[src/rtl/mem_port_arbiter.sv]
// Arbitrates the fetch and load/store ports onto one single-port, fixed-latency
// memory. Round-robin on ties, one outstanding transaction, registered outputs.
module mem_port_arbiter #(
    parameter int unsigned ADDR_W  = 8,
    parameter int unsigned DATA_W  = 8,
    parameter int unsigned MEM_LAT = 2
) (
    input  logic              clk,
    input  logic              reset,
    // instruction-fetch port (read-only)
    input  logic              f_req,
    input  logic [ADDR_W-1:0] f_addr,
    output logic              f_gnt,
    output logic              f_rvalid,
    output logic [DATA_W-1:0] f_rdata,
    // load/store data port
    input  logic              d_req,
    input  logic              d_we,
    input  logic [ADDR_W-1:0] d_addr,
    input  logic [DATA_W-1:0] d_wdata,
    output logic              d_gnt,
    output logic              d_done,
    output logic [DATA_W-1:0] d_rdata,
    // memory side
    output logic              mem_en,
    output logic              mem_we,
    output logic [ADDR_W-1:0] mem_addr,
    output logic [DATA_W-1:0] mem_wdata,
    input  logic [DATA_W-1:0] mem_rdata,
    output logic              busy
);

    localparam int unsigned CNT_W = 4;

    // Latency must fit the wait counter and be at least one cycle.
    if (MEM_LAT < 1 || MEM_LAT > 15) begin : g_bad_lat
        $error("mem_port_arbiter: MEM_LAT out of range 1..15");
    end

    typedef enum logic [1:0] {
        IDLE  = 2'd0,
        ISSUE = 2'd1,
        WAIT  = 2'd2,
        RESP  = 2'd3
    } state_t;

    state_t           state;
    state_t           next_state;
    logic [CNT_W-1:0] count;
    logic [CNT_W-1:0] count_nxt;
    logic             last_data;   // 1: previous grant went to the data port
    logic             owner;       // 1: in-flight transaction belongs to the data port
    logic             sel_data;    // arbitration winner, 1 = data port
    logic             issue;       // a new transaction is granted this cycle
    logic             capture;     // memory read data is valid this cycle
    logic             respond;     // completion pulse is due next cycle

    // Round-robin choice: a lone request wins, a tie goes to the port not granted last.
    always_comb begin
        sel_data = 1'b0;
        if (f_req && d_req) begin
            sel_data = ~last_data;
        end else begin
            sel_data = d_req;
        end
    end

    // Next-state and per-cycle control decode.
    always_comb begin
        next_state = state;
        count_nxt  = count;
        issue      = 1'b0;
        capture    = 1'b0;
        respond    = 1'b0;
        case (state)
            IDLE, RESP: begin
                if (f_req || d_req) begin
                    next_state = ISSUE;
                    issue      = 1'b1;
                end else begin
                    next_state = IDLE;
                end
            end
            ISSUE: begin
                if (mem_we) begin
                    next_state = RESP;
                    respond    = 1'b1;
                end else begin
                    next_state = WAIT;
                    count_nxt  = CNT_W'(MEM_LAT - 1);
                end
            end
            WAIT: begin
                if (count == '0) begin
                    next_state = RESP;
                    capture    = 1'b1;
                    respond    = 1'b1;
                end else begin
                    count_nxt = count - CNT_W'(1);
                end
            end
            default: begin
                next_state = IDLE;
            end
        endcase
    end

    // State register.
    always_ff @(posedge clk or posedge reset) begin
        if (reset) begin
            state <= IDLE;
        end else begin
            state <= next_state;
        end
    end

    // Memory latency counter.
    always_ff @(posedge clk or posedge reset) begin
        if (reset) begin
            count <= '0;
        end else begin
            count <= count_nxt;
        end
    end

    // Latch the winner's request onto the memory bus; held until the next grant.
    always_ff @(posedge clk or posedge reset) begin
        if (reset) begin
            last_data <= 1'b1;
            owner     <= 1'b0;
            mem_we    <= 1'b0;
            mem_addr  <= '0;
            mem_wdata <= '0;
        end else if (issue) begin
            last_data <= sel_data;
            owner     <= sel_data;
            if (sel_data) begin
                mem_we    <= d_we;
                mem_addr  <= d_addr;
                mem_wdata <= d_wdata;
            end else begin
                mem_we    <= 1'b0;
                mem_addr  <= f_addr;
                mem_wdata <= '0;
            end
        end
    end

    // One-cycle strobes: grant and memory enable in ISSUE, completion in RESP.
    always_ff @(posedge clk or posedge reset) begin
        if (reset) begin
            f_gnt    <= 1'b0;
            d_gnt    <= 1'b0;
            mem_en   <= 1'b0;
            f_rvalid <= 1'b0;
            d_done   <= 1'b0;
            busy     <= 1'b0;
        end else begin
            f_gnt    <= issue & ~sel_data;
            d_gnt    <= issue & sel_data;
            mem_en   <= issue;
            f_rvalid <= respond & ~owner;
            d_done   <= respond & owner;
            busy     <= (next_state != IDLE);
        end
    end

    // Read data capture into the owning port's register; writes leave both untouched.
    always_ff @(posedge clk or posedge reset) begin
        if (reset) begin
            f_rdata <= '0;
            d_rdata <= '0;
        end else if (capture) begin
            if (owner) begin
                d_rdata <= mem_rdata;
            end else begin
                f_rdata <= mem_rdata;
            end
        end
    end

endmodule

[config.mk]
export PLATFORM = asap7
export DESIGN_NAME = mem_port_arbiter
export DESIGN_NICKNAME = d
export VERILOG_FILES = /design/src/rtl/mem_port_arbiter.sv
export SDC_FILE = /design/constraint.sdc
export NUM_CORES = 1
export LEC_CHECK = 0
export ABC_AREA = 0
export BUFFER_PORTS_ARGS = -buffer_cell BUFx3_ASAP7_75t_R
export CORE_ASPECT_RATIO = 1.25
export CORE_MARGIN = 1.2
export CORE_UTILIZATION = 40
export CORNER = TC
export CTS_CLUSTER_SIZE = 16
export DETAILED_ROUTE_END_ITERATION = 8
export PLACE_DENSITY = 0.75
export SLEW_MARGIN = 20
export SYNTH_ARGS = -nofsm -noshare
export SYNTH_HDL_FRONTEND = slang
export SYNTH_SLANG_ARGS = --single-unit
[constraint.sdc]
# times in ps, capacitances in fF
create_clock -name clk -period 720 [get_ports clk]
set_clock_uncertainty 5 [all_clocks]
set_input_delay 36 -clock clk [delete_from_list [all_inputs] [get_ports clk]]
set_output_delay 36 -clock clk [all_outputs]
set_load 5 [all_outputs]
==> flow_metrics.py, run 1 <==
metrics = {
    "outcome": {
        "status": "finished clean",
    },
    "worst_setup_path": {
        "crit_path_end_kind": "flip-flop",
        "critPathArrivalTime_ps": 342,
        "cp_top_family": "simple AND/OR/NAND/NOR gates",
        "critPathBufInv": 1,
        "startpoint_type": "flip-flop",
        "cp_slowest_cell": "OR5x1",
        "cp_slowest_stage_delay_ps": 102,
        "worstPathRequired_ps": 754,
        "path_class": "flip-flop to flip-flop",
        "crit_chain": "INVx1 > OR5x1 > NAND2x1 > OA21x2",
        "crit_path_max_fanout": 16,
    },
    "sta": {
        "timing.fmax_mhz": 3250,
        "slew_headroom_pct": 35.6,
        "tightestPinTransition_ps": 206,
        "final.period_utilization_pct": 42.8,
        "slew_viol_final": 0,
        "rsz0062_at_grt": "no",
        "tns_ps": 0,
        "finalSetupViolCount": 0,
        "hold_viol": 0,
        "fin_crit_ps": 308,
    },
    "routing": {
        "wl_per_cell_um": 1.52,
        "via_per_inst": 5.48,
        "drt_iter0_markers": 41,
        "via_count": 2316,
        "drcViolationCount": 0,
        "drt_first_pass_iters": 4,
        "drtAntennaViolNets": 0,
        "wl_um": 643,
    },
    "layout": {
        "seqCellArea_um2": 17.8,
        "final_common_cell": "BUFx3",
        "fin_nets": 389,
        "nFillCells": 401,
        "diodes": 0,
        "post-route-cell-area_um2": 43.6,
        "multi_input_area_um2": 9.03,
        "area_growth_pct": 43.3,
        "drive_gt1_share_pct": 46.7,
        "final_cell_mix": "75 x BUFx3, 52 x INVx1, 48 x BUFx2, 47 x DFFASRHQNx1, 47 x TIEHIx1",
    },
    "floorplanning": {
        "die_y_um": 12.2,
        "chipWidth_um": 10.2,
        "io_pins": 76,
        "start_util_pct": 41.7,
        "coreArea_um2": 73.0,
        "die_area_um2": 124,
        "placementRows": 35,
    },
    "cts": {
        "clock_sinks": 47,
        "root_buffer": "BUFx2",
        "ctsResizeCount": 0,
        "cts_tree": "built",
        "cts_buffer_depth": 2,
        "cts-buffers-inserted": 5,
        "htreeDepth": 2,
        "clock_latency_ps": 56,
        "clk_pin_slew_ps": 46,
    },
    "synthesis": {
        "synth-seq-cells": 47,
        "synth-seq-area-share_pct": 58.5,
        "avgSynthCellArea_um2": 0.158,
        "syn_inst": 193,
        "synth_top_area_share_pct": 58.5,
        "synthTopCellsByArea": "DFFASRHQNx1 59%, INVx1 7.6%, OA21x2 5.4%",
        "syn_area_um2": 30.4,
        "netlist-cell-type-count": 27,
        "synth-warning-count": 1,
        "yosysTopAreaCell": "DFFASRHQNx1",
    },
    "placed_design": {
        "placed_area_um2": 39.8,
        "io_buffers": 75,
        "place_congestion": 0.540,
        "hpwl_um": 471,
    },
    "pwr": {
        "seqPwrFrac_pct": 34.5,
        "total_leakage_power_nw": 28.7,
        "peakVddDrop_mv": 2.16,
        "switchingPower_uw": 179,
        "total_power_uw": 433,
        "switching_share_pct": 41.5,
        "intPower_uw": 253,
        "comb_power_share_pct": 56.3,
        "power_frac_clock_pct": 9.2,
        "p_per_area_mw_per_mm2": 9920,
    },
    "grt": {
        "grt.overflow.total": 0,
        "grt_max_degree": 48,
        "grt_util_all_layers_pct": 6.40,
        "grt_pass1_wl_um": 1020,
        "grt_pass1_vias": 2163,
    },
    "run": {
        "cap_viol_max_count": 0,
    },
    "worst_hold_path": {
        "hp-class": "input port to flip-flop",
    },
}
[final cells by class]
| class | instances | area share [%] |
|---|---|---|
| tap | 70 | 4.68 |
| multi-input combinational | 81 | 20.7 |
| clock inverter | 1 | 0.201 |
| clock buffer | 7 | 1.47 |
| inverter | 53 | 5.35 |
| tie | 47 | 4.71 |
| sequential | 47 | 40.8 |
| timing repair buffer | 117 | 22.1 |
[synth_stat cells]
cell          n
AND2x2        2
AND3x1        1
AND4x1        1
AND5x1        1
AO21x1        3
AO221x1       1
AO222x2       8
AO22x1        1
AO22x2        9
AOI21x1       1
BUFx2         3
BUFx3         2
BUFx4f        1
BUFx6f        5
DFFASRHQNx1  47
INVx1        53
NAND2x1      11
NAND2x2       1
NOR2x1        6
OA211x2       3
OA21x2       16
OAI21x1       1
OR3x1        12
OR4x1         1
OR5x1         1
TIEHIx1       1
XNOR2x1       1
[registers in the layout, indices dropped and copies added, names as in the netlist]
name	count
d_rdata	8
f_rdata	8
mem_addr	8
mem_wdata	8
count	4
state	2
busy	1
d_done	1
d_gnt	1
f_gnt	1
f_rvalid	1
last_data	1
mem_en	1
mem_we	1
owner	1
[kinds of logic after synthesis]
group                     Yosys count  synth area share [%]
AOI/OAI and AO/OA                  43                  18.0
buffers and inverters              64                  11.7
other                               1                 0.144
DFF                                47                  58.5
xor gates and xnor gates            1                 0.575
and+or+nand+nor                    37                  11.1
[power by group through the flow]
stage / Sequential [mW] / Combinational [mW] / Clock, mW
floorplan: 0.144 / 0.187 / 0
global placement: 0.152 / 0.228 / 0
detailed placement: 0.153 / 0.231 / 0
CTS: 0.150 / 0.245 / 0.0400
global route: 0.152 / 0.255 / 0.0418
finish: 0.149 / 0.244 / 0.0399
[timing repair]
item	4_1_cts	5_1_grt
setup buffers	0	0
hold endpoints to repair	25	5
hold buffers	37	5
[path summary, 6_finish.rpt]
kind | end | start | cells past startpoint | slack, ps
worst max-delay path | f_rdata[6] | owner | 4 | 412
worst min-delay path | f_rdata[0] | mem_rdata[0] | 3 | 3
worst max register to register | f_rdata[6] | owner | 4 | 412
worst min register to register | count[3] | count[3] | 2 | 60
max in group asynchronous | last_data | reset | 2 | 618
min in group asynchronous | d_rdata[0] | reset | 2 | 11
[stage by stage]
step | std cells | worst slack (ps) | hold WS, ps | utilization (%)
after floorplan | 239 | 478 | 37.4 | -
after global placement | 373 | 428 | 52.6 | 54.6
after detailed placement | 373 | 421 | 52.8 | 54.6
after CTS | 418 | 413 | 0.0365 | 59.3
after global routing | 423 | 403 | 0.679 | 59.8
final | 423 | 412 | 2.65 | 59.8
[worst reg2reg max path: cells and delay by family (launching register included)]
family / cells / stage delay (ps)
AO/OA/AOI/OAI: 1 / 25
buffers and inverters: 1 / 30
flip-flops: 1 / 99
AND/OR/NAND/NOR: 2 / 132
[per-layer routing]
layer | GRT usage [%] | wire length [um]
M2 | 12.3 | 217
M3 | 13.5 | 322
M4 | 3.15 | 72
M5 | 2.31 | 31
M6 | 0 | 0
M7 | 0 | 0
Power figures use the tool's default switching activity.
==> run 2, diff against run 1 <==
==> constraint.sdc (replaced) <==
# times in ps, capacitances in fF
create_clock -name clk -period 292 [get_ports clk]
set_clock_uncertainty 5 [all_clocks]
set_input_delay 14.6 -clock clk [delete_from_list [all_inputs] [get_ports clk]]
set_output_delay 14.6 -clock clk [all_outputs]
set_load 5 [all_outputs]
==> run 2 against run 1 <==
Compared with the run above: sequential power is 140% higher; critical endpoint is now mem_addr[1]; sequential share of layout area fell by 3.4 points; worst setup slack got worse by 390 ps; worst hold slack got worse by 0.52 ps; critical path depth did not move.
==> flow_metrics.py, run 2 (synthesis results as in run 1) <==
metrics = {
    "pwr": {
        "p_per_area_mw_per_mm2": 23600,
        "intPower_uw": 665,
        "total_power_mw": 1.12,
        "switchingPower_uw": 457,
        "power_frac_clock_pct": 8.7,
        "total_leakage_power_nw": 32.9,
        "seqPwrFrac_pct": 31.8,
        "comb_power_share_pct": 59.5,
        "peakVddDrop_mv": 6.09,
        "switching_share_pct": 40.7,
    },
    "cts": {
        "clock_sinks": 47,
        "cts-buffers-inserted": 5,
        "cts_tree": "built",
        "clock_latency_ps": 56,
        "root_buffer": "BUFx2",
        "clk_pin_slew_ps": 43,
        "ctsResizeCount": 0,
        "cts_buffer_depth": 2,
        "htreeDepth": 2,
    },
    "worst_setup_path": {
        "crit_chain": "XNOR2x1 > OA211x2 > AO222x2 > BUFx2",
        "rr_worst_depth": 4,
        "cp_num_cells": 4,
        "cp_top_family": "compound AO/OA/AOI/OAI gates",
        "cp_slowest_stage_delay_ps": 84,
        "path_class": "flip-flop to flip-flop",
        "cp_slowest_cell": "DFFASRHQNx1",
        "critPathBufInv": 1,
        "worstPathRequired_ps": 347,
        "critPathArrivalTime_ps": 328,
        "crit_path_end_kind": "flip-flop",
        "startpoint_type": "flip-flop",
        "crit_path_max_fanout": 20,
    },
    "routing": {
        "drtAntennaViolNets": 0,
        "drt_first_pass_iters": 4,
        "wl_um": 707,
        "drcViolationCount": 0,
        "via_per_inst": 5.33,
        "drt_iter0_markers": 45,
        "top_layer": "M5",
        "wl_per_cell_um": 1.49,
        "wl_m4_um": 72,
        "m2_length_um": 236,
        "dr_wl_m3_um": 363,
        "via_count": 2536,
    },
    "sta": {
        "slew_headroom_pct": 51.9,
        "final.period_utilization_pct": 93.4,
        "rsz0062_at_grt": "no",
        "tns_ps": 0,
        "hold_viol": 0,
        "fin_crit_ps": 273,
        "timing.fmax_mhz": 3670,
        "whs_ps": 2.13,
        "slew_viol_final": 0,
        "setup_ws_ps": 19.2,
        "finalSetupViolCount": 0,
        "tightestPinTransition_ps": 154,
    },
    "grt": {
        "grt.overflow.total": 0,
        "grt_pass1_vias": 2510,
        "grt_pass1_wl_um": 1130,
        "grt_max_degree": 32,
        "grt_util_all_layers_pct": 6.98,
    },
    "worst_hold_path": {
        "holdPathStages": 4,
        "hp-class": "input port to flip-flop",
    },
    "floorplanning": {
        "coreArea_um2": 73.0,
        "chipWidth_um": 10.2,
        "io_pins": 76,
        "start_util_pct": 41.7,
        "die_area_um2": 124,
        "die_y_um": 12.2,
        "placementRows": 35,
    },
    "placed_design": {
        "placed_area_um2": 40.4,
        "hpwl_um": 470,
        "place_congestion": 0.538,
        "place_ws_ps": 39.9,
        "io_buffers": 75,
        "dp_cells": 379,
    },
    "layout": {
        "layoutNonFillerInstCount": 476,
        "final_core_util_pct": 65.2,
        "post-route-cell-area_um2": 47.6,
        "diodes": 0,
        "nFillCells": 389,
        "area_growth_pct": 56.3,
        "fin_nets": 442,
        "final_cell_mix": "95 x BUFx2, 81 x BUFx3, 52 x INVx1, 47 x DFFASRHQNx1, 47 x TIEHIx1",
        "final_common_cell": "BUFx2",
        "drive_gt1_share_pct": 53.7,
        "multi_input_area_um2": 9.03,
        "seqCellArea_um2": 17.8,
    },
    "run": {
        "cap_viol_max_count": 0,
    },
    "outcome": {
        "status": "finished clean",
    },
}
[run 2: cell count changes in the layout (fill, tap and decap cells not counted), sizes merged]
cell  previous run  this run
BUF            124       177
[run 2: worst min-delay path, delay by kind of cell]
family	cells	cell delay, ps
AOI/OAI and AO/OA	1	22
buffers and inverters	3	50
[run 2: layer usage]
metal / GRT usage [%] / up-vias
M3: 15.1 / 137
M1: - / 993
M7: 0 / -
M4: 3.32 / 41
M5: 2.44 / 0
M2: 13.1 / 1365
M6: 0 / 0
[run 2: path summary, 6_finish.rpt]
| path | start | to | slack (ps) |
|---|---|---|---|
| max | state[0] | mem_addr[1] | 19 |
| min | mem_rdata[6] | f_rdata[6] | 2 |
| max reg2reg | state[0] | mem_addr[1] | 19 |
| min reg2reg | count[3] | count[3] | 59 |
| max in group asynchronous | reset | mem_en | 197 |
| min in group asynchronous | reset | last_data | 10 |
[run 2: what timing repair did]
| action | 4_1_cts | 5_1_grt |
|---|---|---|
| setup buffers | 0 | 0 |
| endpoints found under the hold margin | 50 | 5 |
| hold buffers | 85 | 4 |
[run 2: area by class of cell]
type,count,area share [%]
timing repair buffer,170,28.5
clock buffer,7,1.35
clock inverter,1,0.184
tap,70,4.29
tie,47,4.32
multi-input combinational,81,19.0
inverter,53,4.90
sequential,47,37.5
[run 2: power groups by stage]
stage               Combinational [mW]  Sequential (mW)  Clock (mW)
floorplan                        0.461            0.355           0
global placement                 0.585            0.363           0
detailed placement               0.591            0.364           0
CTS                              0.667            0.357      0.0988
global route                     0.697            0.361       0.104
finish                           0.668            0.357      0.0978
